==> src/rtl/inv_exp_pkg.sv <==
// Shared definitions for the inverse (x/255)^0.3 search: widths, FSM states and the forward table.
// INV_EXP_ROUND_NEAREST_EN adds the ROUND state used for nearest-code rounding.
package inv_exp_pkg;

  localparam int IN_W  = 16;
  localparam int OUT_W = 8;
  localparam logic [IN_W-1:0] ONE_Q15 = 16'h8000;

`ifdef INV_EXP_ROUND_NEAREST_EN
  typedef enum logic [1:0] {IDLE, SEARCH, ROUND, DONE} state_t;
`else
  typedef enum logic [1:0] {IDLE, SEARCH, DONE} state_t;
`endif

  // F[i] is the largest f with (f/2^15)^10 <= (i/255)^3, an exact integer form of
  // floor(2^15 * (i/255)^0.3) that avoids real arithmetic at elaboration.
  function automatic logic [IN_W-1:0] fwd_entry(input int unsigned idx);
    logic [191:0] rhs;
    logic [191:0] lhs;
    logic [191:0] p;
    logic [16:0]  f;
    logic [16:0]  cand;
    rhs = (192'(idx) * 192'(idx) * 192'(idx)) << 150;
    f   = '0;
    for (int b = 16; b >= 0; b--) begin
      cand = f | (17'd1 << b);
      p    = 192'd1;
      for (int k = 0; k < 10; k++) begin
        p = p * 192'(cand);
      end
      lhs = p * 192'd16581375;
      if ((cand <= 17'd32768) && (lhs <= rhs)) begin
        f = cand;
      end
    end
    return f[IN_W-1:0];
  endfunction

endpackage

==> src/rtl/inverse_exponent_search_if.sv <==
// Valid/ready input and output channels of the inverse exponent search block.
interface inverse_exponent_search_if;
  import inv_exp_pkg::*;

  logic             in_valid;
  logic             in_ready;
  logic [IN_W-1:0]  in_data;
  logic             out_valid;
  logic             out_ready;
  logic [OUT_W-1:0] out_data;
  logic             out_sat;

  modport master (
    output in_valid, in_data, out_ready,
    input  in_ready, out_valid, out_data, out_sat
  );

  modport slave (
    input  in_valid, in_data, out_ready,
    output in_ready, out_valid, out_data, out_sat
  );

endinterface

==> src/rtl/pow0p3_rom.sv <==
// Combinational 256x16 read port holding F[i] = floor(2^15 * (i/255)^0.3).
module pow0p3_rom
  import inv_exp_pkg::*;
(
  input  logic [OUT_W-1:0] addr,
  output logic [IN_W-1:0]  data
);

  logic [IN_W-1:0] rom_table [256];

  for (genvar g = 0; g < 256; g++) begin : g_entry
    localparam logic [IN_W-1:0] ENTRY = fwd_entry(g);
    assign rom_table[g] = ENTRY;
  end

  assign data = rom_table[addr];

endmodule

==> src/rtl/inverse_exponent_search.sv <==
// Recovers the 8-bit code x whose (x/255)^0.3 best matches a 1.15 target by MSB-first search.
// Define INV_EXP_ROUND_NEAREST_EN to add a ROUND cycle that picks the nearer of x and x+1.
module inverse_exponent_search
  import inv_exp_pkg::*;
(
  input logic clk,
  input logic rst_n,
  inverse_exponent_search_if.slave bus
);

  state_t           state;
  logic [IN_W-1:0]  y_q;
  logic [OUT_W-1:0] result;
  logic [2:0]       bit_idx;
  logic             in_ready_q;
  logic             out_valid_q;
  logic [OUT_W-1:0] out_data_q;
  logic             out_sat_q;

  logic [OUT_W-1:0] cand;
  logic [OUT_W-1:0] next_result;
  logic [OUT_W-1:0] rom_addr;
  logic [IN_W-1:0]  rom_data;
  logic             keep;

  assign cand        = result | (OUT_W'(1) << bit_idx);
  assign keep        = (rom_data <= y_q);
  assign next_result = keep ? cand : result;

`ifdef INV_EXP_ROUND_NEAREST_EN
  logic [OUT_W-1:0] x_up;
  logic [IN_W-1:0]  f_lo;
  logic [IN_W-1:0]  d0;
  logic [IN_W-1:0]  d1;

  // f_lo tracks F[result] during the search, so ROUND only needs the ROM for F[x+1].
  assign x_up     = (result == 8'hFF) ? result : result + 8'd1;
  assign rom_addr = (state == ROUND) ? x_up : cand;
  assign d0       = y_q - f_lo;
  assign d1       = rom_data - y_q;
`else
  assign rom_addr = cand;
`endif

  pow0p3_rom u_rom (
    .addr (rom_addr),
    .data (rom_data)
  );

  always_ff @(posedge clk or negedge rst_n) begin
    if (!rst_n) begin
      state       <= IDLE;
      y_q         <= '0;
      result      <= '0;
      bit_idx     <= '0;
      in_ready_q  <= 1'b0;
      out_valid_q <= 1'b0;
      out_data_q  <= '0;
      out_sat_q   <= 1'b0;
`ifdef INV_EXP_ROUND_NEAREST_EN
      f_lo        <= '0;
`endif
    end else begin
      case (state)
        IDLE: begin
          if (bus.in_valid && in_ready_q) begin
            y_q        <= bus.in_data;
            result     <= '0;
            bit_idx    <= 3'd7;
            in_ready_q <= 1'b0;
            state      <= SEARCH;
`ifdef INV_EXP_ROUND_NEAREST_EN
            f_lo       <= '0;
`endif
          end else begin
            in_ready_q <= 1'b1;
          end
        end
        SEARCH: begin
          result  <= next_result;
          bit_idx <= bit_idx - 3'd1;
`ifdef INV_EXP_ROUND_NEAREST_EN
          if (keep) begin
            f_lo <= rom_data;
          end
          if (bit_idx == 3'd0) begin
            state <= ROUND;
          end
`else
          if (bit_idx == 3'd0) begin
            state       <= DONE;
            out_valid_q <= 1'b1;
            out_data_q  <= next_result;
            out_sat_q   <= (y_q > ONE_Q15);
          end
`endif
        end
`ifdef INV_EXP_ROUND_NEAREST_EN
        ROUND: begin
          state       <= DONE;
          out_valid_q <= 1'b1;
          out_sat_q   <= (y_q > ONE_Q15);
          // Ties stay on x; the top code has no upper neighbour.
          out_data_q  <= ((result != 8'hFF) && (d1 < d0)) ? x_up : result;
        end
`endif
        DONE: begin
          if (bus.out_ready) begin
            out_valid_q <= 1'b0;
            in_ready_q  <= 1'b1;
            state       <= IDLE;
          end
        end
        default: begin
          state <= IDLE;
        end
      endcase
    end
  end

  assign bus.in_ready  = in_ready_q;
  assign bus.out_valid = out_valid_q;
  assign bus.out_data  = out_data_q;
  assign bus.out_sat   = out_sat_q;

endmodule
==> src/flat_wrapper.sv <==
// flat-port wrapper written by rule: the top's interface ports become plain ports
module inverse_exponent_search_flat import inv_exp_pkg::*;
  (clk, rst_n, bus_in_valid, bus_in_data, bus_out_ready, bus_in_ready, bus_out_valid, bus_out_data, bus_out_sat);
  inverse_exponent_search_if bus_i ();
  input logic clk;
  input logic rst_n;
  input wire logic [$bits(bus_i.in_valid)-1:0] bus_in_valid;
  input wire logic [$bits(bus_i.in_data)-1:0] bus_in_data;
  input wire logic [$bits(bus_i.out_ready)-1:0] bus_out_ready;
  output wire logic [$bits(bus_i.in_ready)-1:0] bus_in_ready;
  output wire logic [$bits(bus_i.out_valid)-1:0] bus_out_valid;
  output wire logic [$bits(bus_i.out_data)-1:0] bus_out_data;
  output wire logic [$bits(bus_i.out_sat)-1:0] bus_out_sat;
  assign bus_i.in_valid = bus_in_valid;
  assign bus_i.in_data = bus_in_data;
  assign bus_i.out_ready = bus_out_ready;
  assign bus_in_ready = bus_i.in_ready;
  assign bus_out_valid = bus_i.out_valid;
  assign bus_out_data = bus_i.out_data;
  assign bus_out_sat = bus_i.out_sat;
  inverse_exponent_search u_core (.clk(clk), .rst_n(rst_n), .bus(bus_i));
endmodule
==> config.mk <==
export PLATFORM = asap7
export DESIGN_NAME = inverse_exponent_search_flat
export DESIGN_NICKNAME = d
export VERILOG_FILES = /design/src/rtl/inv_exp_pkg.sv /design/src/rtl/inverse_exponent_search_if.sv /design/src/rtl/pow0p3_rom.sv /design/src/rtl/inverse_exponent_search.sv /design/src/flat_wrapper.sv
export SDC_FILE = /design/constraint.sdc
export NUM_CORES = 1
export LEC_CHECK = 0
export BUFFER_PORTS_ARGS = -buffer_cell BUFx2_ASAP7_75t_R
export CAP_MARGIN = 10
export CORE_AREA = 1.5 1.5 16.3 16.5
export CORNER = TC
export DETAILED_ROUTE_END_ITERATION = 8
export DIE_AREA = 0 0 17.8 18
export GPL_TIMING_DRIVEN = 1
export PLACE_DENSITY_LB_ADDON = 0.12
export SYNTH_ARGS = -nofsm -noshare
export SYNTH_HDL_FRONTEND = slang
export SYNTH_SLANG_ARGS = --single-unit
==> constraint.sdc <==
# times in ps, capacitances in fF
create_clock -name clk -period 560 [get_ports clk]
set_input_delay 28 -clock clk [delete_from_list [all_inputs] [get_ports clk]]
set_output_delay 28 -clock clk [all_outputs]
set_load 5 [all_outputs]
# Word level (Yosys, flattened, before mapping)
# Memory sizes are Yosys's and may differ from the RTL's.
# Index checks and enable logic that the tools add are counted.
# W data, S select, Z words.
[word_totals]
input_bits = 20
rom_bits = 4096
reg_bits = 40
output_inout_bits = 11
memories = 1
word_cells = 50
[classes]
add_sub_neg = 1
reduce_logical = 12
n_mux = 17
order_cmp = 3
shifts = 1
bitwise_logic = 2
eq_ne = 5
[mem_list]
columns = ["memory", "depth", "width", "read_ports", "rd_ports_with_merged_regs", "wr", "line_no", "text"]
rows = [
  ["(no name shown)", 256, 16, 1, 0, 0, "pow0p3_rom.sv:16", "assign data = rom_table[addr];"],
]
[ops]
columns = ["op", "n"]
rows = [
  ["$mux W16", 2],
  ["$gt A16 B16 Y1 const B", 1],
  ["$le A16 B16 Y1", 1],
  ["$mux W8", 2],
  ["$pmux W8 S2", 1],
  ["$ge A9 B9 Y1 const B", 1],
  ["$not A8 Y9", 1],
  ["$or A8 B8 Y8", 1],
  ["$reduce_and A2 Y1", 4],
  ["$shl A1 B3 Y8 const A", 1],
  ["$mux W2", 3],
  ["$pmux W2 S3", 1],
  ["$pmux W3 S2", 1],
  ["$reduce_and A3 Y1", 2],
  ["$reduce_bool A2 Y1", 3],
  ["$mux W1", 4],
  ["$ne A2 B1 Y1 const B", 2],
  ["$pmux W1 S2", 2],
  ["$logic_not A3 Y1", 1],
  ["$mux W3", 1],
  ["$sub A3 B1 Y3 const B", 1],
  ["$eq A2 B1 Y1 const B", 1],
  ["$eq A2 B2 Y1 const B", 1],
  ["$logic_not A2 Y1", 1],
  ["other kinds (2)", 2],
]

# Longest topological paths before layout
# Gate-level depths: netlist of run 1.
[depth]
depth_word = 9
mapped_depth = 17
ltp_nobuf = 13

# Hierarchy
# Synthesis of run 1 repeated with hierarchy kept, for this count alone.
[unflattened]
cells_unflattened = 893
hier_area_um2 = 101.244
[by_module_without_submodules]
columns = ["module", "area_each_um2", "instances", "cells_per_inst", "seq_area_each_um2"]
rows = [
  ["pow0p3_rom", 68.963, 1, 672, 0.000],
  ["inverse_exponent_search", 32.280, 1, 221, 15.163],
]

# Worst setup path after synthesis of run 1
# No wires, ideal clock.
[synth_path]
path_kind = "reg2reg"
startpoint = "register u_core.bit_idx[2]"
endpoint = "register u_core.result[1]"
setup_slack_ps = 19.5
required_ps = 538.8
period_less_slack_ps = 540.5
path_stages_with_launch = 17
setup_time_ps = 21.2
n_path_buf = 3
arrival_ps = 519.2
path_cell_list = "DFFASRHQNx1 -> BUFx6f -> NAND2x2 -> OA21x2 -> BUFx3 -> BUFx3 -> OA21x2 -> OR3x1 -> AO22x1 -> OR3x1 -> OA211x2 -> XOR2x2 -> AND4x1 -> AND3x1 -> AND4x1 -> AO211x2 -> AO32x2"
[synth_between]
elab_chain_len = 9
[synth_rtl]
columns = ["item", "line_no", "text"]
rows = [
  ["start, declared", "inverse_exponent_search.sv:14", "logic [2:0] bit_idx;"],
  ["start signal, assigned", "inverse_exponent_search.sv:81", "bit_idx <= bit_idx - 3'd1;"],
  ["$shl A1 B3 Y8 *", "inverse_exponent_search.sv:26", "assign cand = result | (OUT_W'(1) << bit_idx);"],
  ["$or A8 B8 Y8 *", "inverse_exponent_search.sv:26", ""],
  ["$not A8 Y9 (not written as such)", "pow0p3_rom.sv:16", ""],
  ["$mem_v2 Z256 W16", "-", ""],
  ["$mux W16 (not written as such) (2 in series)", "pow0p3_rom.sv:16", ""],
  ["$le A16 B16 Y1", "inverse_exponent_search.sv:27", "assign keep = (rom_data <= y_q);"],
  ["$mux W8 *", "inverse_exponent_search.sv:28", "assign next_result = keep ? cand : result;"],
  ["$pmux W8 S2 *", "inverse_exponent_search.sv:64", "case (state)"],
  ["end signal, assigned", "inverse_exponent_search.sv:80", "result <= next_result;"],
  ["end, declared", "inverse_exponent_search.sv:13", "logic [OUT_W-1:0] result;"],
]
# Mark *: on every way between the ends. The rest lies on a longest branch, timed or not. The select of a mux whose other input is x is not followed.
# A chain may end at the register's enable or synchronous reset.

# Final worst setup path of run 1
[layout_path]
startpoint = "register u_core.bit_idx[2]"
endpoint = "register u_core.result[3]"
# Same word-level chain as after synthesis.

==> impl_metrics.ini, run 1 <==
[outcome]
status = finished with violations
violated_checks = negative setup slack

[worst_setup_path]
cpLargestDelayFamily = compound AO/OA/AOI/OAI gates
worst-path-buf-inv = 3
timing.reg2reg.setup_slack_ps = -19
critical_path_max_stage_delay_ps = 70
crit_path_top_delay_cell = DFFASRHQNx1_ASAP7_75t_R
largest_driver_fanout_on_the_critical_path = 17
worstPathCellList = BUFx6f > BUFx6f > NAND2x2 > OA21x2 > BUFx6f > OA211x2 > OA21x2 > OR4x1 > AO21x1 > OA22x2 > OA211x2 > XNOR2x1 > AND3x1 > AND4x2 > AO211x2 > AO32x2
critPathLaunchType = register
timing_worst_setup_path_type = register to register
cp_data_arrival_time_ps = 620
worst_path_required_time_ps = 601
cp_common_cell = BUFx6f_ASAP7_75t_R
end_kind = register

[cts]
htree_num_levels = 2
clkTransAtPathRegs_ps = 28
tritoncts = done
tritoncts_num_sinks = 40
clock-root-buffer = BUFx4_ASAP7_75t_R
max_clock_buf_depth = 2
worst_skew_pair.late_latency_ps = 58
cts_bufs_inserted = 5

[sta]
worst-slew-pin-transition_ps = 196
final.setup.worst_slack_ps = -19.2
whs_ps = 2.50
skew_ps = 4.33
finalSetupViolCount = 9
relSlewSlack_pct = 38.6
fin_max_slew_vios = 0
fmaxAchievable_mhz = 1730
hold_violations = 0
post-route-period-util_pct = 103
timing.final.crit_period_ps = 579
rsz0062_at_grt = yes

[place]
dp_slack_ps = -13.3
dp_hpwl_um = 3100
numPortBuffers = 30
gp_routability_congestion = 0.705

[die]
io-pin-count = 31
start_util_pct = 49.1
die_height_um = 18
floorplan_die_area_um2 = 320
fp-row-count = 55
core_region_um2 = 219
floorplan.die.width_um = 17.8

[grt]
first_global_vias = 9744
track_usage_pct = 14.4
grt_first_pass_wirelength_um = 5790
grt_start_max_net_pins = 41
grt-ovfl-total = 0

[detailed_routing]
route.detailed.vias_per_inst = 9.08
detailroute.via_count = 11800
final_antenna_net_count = 0
drt-wirelength-per-cell_um = 3.20
initialDrtViolationCount = 567
wirelength_um = 4160
drt_drc_violations_left = 0
firstDrtPassIters = 4

[synth]
syn_area_per_cell_um2 = 0.112
synthesis.yosys.warnings = 1
netlist_area_before_placement_um2 = 108
seq_area_frac_synth_pct = 14.1
netlist-cell-type-count = 49
syn_inst = 962
postSynthRegisterBits = 40
yosys_most_used_dff = DFFASRHQNx1_ASAP7_75t_R
postSynth.asyncResetShare_pct = 100

[worst_hold_path]
hp-class = input pin to register

[final_layout]
layout.core_utilization_pct = 60.9
antenna_cells_inserted = 0
layout_common_cells = BUFx3_ASAP7_75t_R (171), AO21x1_ASAP7_75t_R (131), OA21x2_ASAP7_75t_R (80), NAND2x1_ASAP7_75t_R (76), AND2x2_ASAP7_75t_R (65)
layout-area-overhead-vs-synth_pct = 24.0
post_route_cells_drive_above_1_share_pct = 47.3
leading_cell_type_in_the_layout_fill_and_taps_excluded = BUFx3_ASAP7_75t_R
layout.nets = 1209

[flow_run]
maxCapViolCount = 0
synth_stat cells, types with 2 or more instances:
cell | number | share of area, %
AOI22x1_ASAP7_75t_R | 5 | 0.68
AND2x2_ASAP7_75t_R | 66 | 5.4
OA22x2_ASAP7_75t_R | 6 | 0.81
BUFx2_ASAP7_75t_R | 65 | 4.4
OA33x2_ASAP7_75t_R | 3 | 0.41
OR3x1_ASAP7_75t_R | 47 | 3.8
BUFx3_ASAP7_75t_R | 26 | 2.1
OR2x2_ASAP7_75t_R | 9 | 0.73
AND4x1_ASAP7_75t_R | 29 | 2.8
AO22x1_ASAP7_75t_R | 6 | 0.73
AO21x1_ASAP7_75t_R | 134 | 11
OA21x2_ASAP7_75t_R | 79 | 7.5
OAI22x1_ASAP7_75t_R | 2 | 0.27
INVx1_ASAP7_75t_R | 34 | 1.4
OAI21x1_ASAP7_75t_R | 21 | 2.3
XNOR2x2_ASAP7_75t_R | 9 | 1.3
XOR2x2_ASAP7_75t_R | 7 | 1.0
DFFASRHQNx1_ASAP7_75t_R | 40 | 14
AOI221x1_ASAP7_75t_R | 3 | 0.57
AOI211x1_ASAP7_75t_R | 8 | 1.3
AO211x2_ASAP7_75t_R | 4 | 0.87
AO32x1_ASAP7_75t_R | 33 | 3.6
NAND3x1_ASAP7_75t_R | 5 | 0.75
AO32x2_ASAP7_75t_R | 6 | 0.73
NOR2x1_ASAP7_75t_R | 22 | 1.8
OA211x2_ASAP7_75t_R | 47 | 5.1
NAND2x1_ASAP7_75t_R | 79 | 6.4
NAND2x2_ASAP7_75t_R | 3 | 0.41
AND3x1_ASAP7_75t_R | 40 | 3.3
OR4x1_ASAP7_75t_R | 27 | 2.6
AO221x1_ASAP7_75t_R | 30 | 4.1
AOI21x1_ASAP7_75t_R | 24 | 2.6
AND5x1_ASAP7_75t_R | 6 | 0.65
AND2x4_ASAP7_75t_R | 5 | 0.68
MAJx2_ASAP7_75t_R | 3 | 0.37
BUFx4f_ASAP7_75t_R | 7 | 0.76
BUFx6f_ASAP7_75t_R | 10 | 1.4
worst min-delay path, stage by stage:
cell and delay (ps):
BUFx2_ASAP7_75t_R 15, AND2x2_ASAP7_75t_R 19, AO21x1_ASAP7_75t_R 17
area by class of cell:
class | count | area (um^2)
Clock buffer | 6 | 0.685
Tap cell | 110 | 3.21
Clock inverter | 2 | 0.175
Tie cell | 40 | 1.75
Fill cell | 1251 | 85.6
Inverter | 35 | 1.55
Timing Repair Buffer | 285 | 28.2
Sequential cell | 40 | 15.2
Multi-Input combinational cell | 782 | 82.5
cell families (layout without fill, tap and decap cells):
family | after synthesis | in the layout | synth area share [%]
AO/OA/AOI/OAI | 416 | 419 | 43.2
AND/OR/NAND/NOR | 342 | 343 | 29.6
buffers and inverters | 143 | 328 | 10.1
flip-flops | 40 | 40 | 14.1
XOR/XNOR | 17 | 17 | 2.55
adder cells (fa/ha/maj) | 3 | 3 | 0.366
other | 1 | 40 | 0.0407
registers in the layout, summed over array words and instances, names as in the netlist:
signal and flops:
u_core.bus.in_ready 1, u_core.bus.out_data 8, u_core.y_q 16, u_core.bus.out_sat 1, u_core.result 8, u_core.bit_idx 3, u_core.state 2, u_core.bus.out_valid 1
per-stage QoR:
stage	TNS, ps	instance area [um^2]	std cells
2_1_floorplan	0	109	1001
3_3_place_gp	-59.0	127	1246
3_5_place_dp	-100	127	1246
4_1_cts	-37.4	129	1274
5_1_grt	-196	133	1300
6_report	-128	133	1300
per-layer routing:
layer | up-vias | global-route usage [%] | wire length, um
M1 | 4046 | - | -
M6 | 0 | 0 | 4
M7 | - | 0 | 0
M2 | 6116 | 31.9 | 1210
M4 | 199 | 5.43 | 800
M3 | 1444 | 29.4 | 1950
M5 | 5 | 3.11 | 191
path summary, 6_finish.rpt:
check,from,endpoint,cells after the start
worst max-delay path,u_core.bit_idx[2],u_core.result[3],16
worst min-delay path,bus_in_data[0],u_core.y_q[0],3
worst max register to register,u_core.bit_idx[2],u_core.result[3],16
worst min register to register,u_core.bus.out_sat,u_core.bus.out_sat,1
max in group asynchronous,rst_n,u_core.bit_idx[2],2
min in group asynchronous,rst_n,u_core.y_q[0],2
timing repair:
action                                 CTS  global route
setup buffers                            1            19
hold buffers                            17             0
gates cloned                             2             7
endpoints found under the hold margin   24             0
gates resized for setup                  3            34
setup endpoints to repair                9             9
pin swaps                                2            23
Power of run 1 is not shown: default switching activity piles up to over one toggle a cycle in this logic, so the estimate is an artifact.
==> inputs of run 2 (changes only) <==
Clock period 560 ps to 630 ps, I/O delays scaled along.
==> run 2 against run 1 <==
  * The flow now finishes without violations
  * Worst hold slack better by 4.1 ps
  * Critical endpoint unchanged
  * Utilization fell by 8.9 points
  * Non-clock buffer count decreased by 178
  * Global-route usage fell by 0.84 points
  * Clock skew down 0.94 ps
==> impl_metrics.ini, run 2 (synthesized netlist as in run 1, its figures left out) <==
[outcome]
status = complete, no violations

[place]
gp_routability_congestion = 0.682
placedCellCount = 1093
dp_hpwl_um = 2770
numPortBuffers = 30

[detailed_routing]
firstDrtPassIters = 4
route.layer.m2.wl_um = 1170
m4_wirelength_um = 641
m3_wirelength_um = 1810
initialDrtViolationCount = 432
route.detailed.vias_per_inst = 9.73
drt-wirelength-per-cell_um = 3.41
drt_drc_violations_left = 0
final_antenna_net_count = 0
wirelength_um = 3810
detailroute.via_count = 10900

[final_layout]
layout.nets = 1027
post_route_cells_drive_above_1_share_pct = 37.0
layout.core_utilization_pct = 52.0
final_cells = 1118
layout-area-overhead-vs-synth_pct = 5.93
layout_common_cells = AO21x1_ASAP7_75t_R (131), OA21x2_ASAP7_75t_R (79), NAND2x1_ASAP7_75t_R (79), AND2x2_ASAP7_75t_R (66)
antenna_cells_inserted = 0
register_ranked_first_by_flip_flop_count = u_core.y_q
flip_flop_count_of_the_largest_register_after_layout = 16
leading_cell_type_in_the_layout_fill_and_taps_excluded = AO21x1_ASAP7_75t_R

[die]
core_region_um2 = 219
die_height_um = 18
io-pin-count = 31
start_util_pct = 49.1
floorplan_die_area_um2 = 320
floorplan.die.width_um = 17.8
fp-row-count = 55

[cts]
cts_bufs_inserted = 5
tritoncts_num_sinks = 40
max_clock_buf_depth = 2
clkTransAtPathRegs_ps = 26
worst_skew_pair.late_latency_ps = 58
clock-root-buffer = BUFx4_ASAP7_75t_R
tritoncts = done
htree_num_levels = 2

[grt]
first_global_vias = 9114
track_usage_pct = 13.6
grt-ovfl-total = 0
grt_first_pass_wirelength_um = 5460
grt_start_max_net_pins = 41

[worst_hold_path]
hp-class = input pin to register

[sta]
worst-slew-pin-transition_ps = 217
finalSetupViolCount = 0
relSlewSlack_pct = 32.1
fmaxAchievable_mhz = 1600
rsz0062_at_grt = no
fin_max_slew_vios = 0
timing.setup.tns_ps = 0
timing.final.crit_period_ps = 626
hold_violations = 0
post-route-period-util_pct = 99.4
skew_ps = 3.40

[worst_setup_path]
largest_driver_fanout_on_the_critical_path = 31
critPathLaunchType = register
cp_data_arrival_time_ps = 666
timing_worst_setup_path_type = register to register
end_kind = register
worst_path_required_time_ps = 670

[flow_run]
maxCapViolCount = 0
-- run 2: cell types whose count changed in the layout (fill, tap and decap cells not counted), moves of 3 or more --
cell / change
BUFx3_ASAP7_75t_R: -129
BUFx6f_ASAP7_75t_R: -35
BUFx2_ASAP7_75t_R: -6
BUFx12f_ASAP7_75t_R: -5
BUFx4f_ASAP7_75t_R: -4
NAND2x1_ASAP7_75t_R: +3
NAND2x2_ASAP7_75t_R: -3
-- run 2: final timing paths --
check,start,end,slack [ps],cells after the start
worst max register to register,u_core.bit_idx[1],u_core.result[3],4,15
worst min-delay path,bus_in_data[0],u_core.y_q[0],7,3
min in group asynchronous,rst_n,u_core.y_q[4],10,2
worst min register to register,u_core.bus.out_sat,u_core.bus.out_sat,56,1
worst max-delay path,u_core.bit_idx[1],u_core.result[3],4,15
max in group asynchronous,rst_n,u_core.result[7],569,2
-- run 2: critical path, stage by stage (launching register included) --
cell                     delay (ps)
DFFASRHQNx1_ASAP7_75t_R          75
BUFx6f_ASAP7_75t_R               35
AND2x4_ASAP7_75t_R               28
AO21x2_ASAP7_75t_R               40
BUFx6f_ASAP7_75t_R               33
AND2x2_ASAP7_75t_R               45
AO21x1_ASAP7_75t_R               28
AO21x1_ASAP7_75t_R               22
AO221x1_ASAP7_75t_R              33
OR4x1_ASAP7_75t_R                39
OA211x2_ASAP7_75t_R              45
XNOR2x1_ASAP7_75t_R              15
AND3x1_ASAP7_75t_R               33
AND4x1_ASAP7_75t_R               33
AO211x2_ASAP7_75t_R              36
AO32x2_ASAP7_75t_R               32
-- run 2: layout make-up --
cell class              count  area, um^2
well taps                 110        3.21
clock inverters             2       0.175
multi-input cells         778        81.5
fillers                  1236         105
inverters                  35        1.55
repair buffers            107        9.84
flip-flops and latches     40        15.2
tie cells                  40        1.75
clock buffers               6       0.685
-- run 2: routing by layer --
layer  part of all wire [%]  vias up  GRT usage, %
M4                       17      188          4.98
M7                     0.21        -         0.266
M3                       47     1278          27.7
M1                        -     3675             -
M5                      4.5        6          3.30
M2                       31     5724          29.6
M6                     0.16        4         0.115
-- run 2: per-stage QoR --
step                hold WS [ps]  worst slack, ps  area [um^2]
finish                      6.57             3.99          114
global route                3.19             7.81          114
CTS                        0.439             33.2          114
detailed placement          56.4             34.6          112
global placement            56.1             36.8          112
floorplan                   10.3             89.5          109
-- run 2: repair_timing --
action                                 in CTS  in global routing
resized for setup                           0                  0
endpoints found under the hold margin      15                  3
hold buffers                               15                  2
setup buffers                               0                  0
Power of run 2 is left out for the same reason.
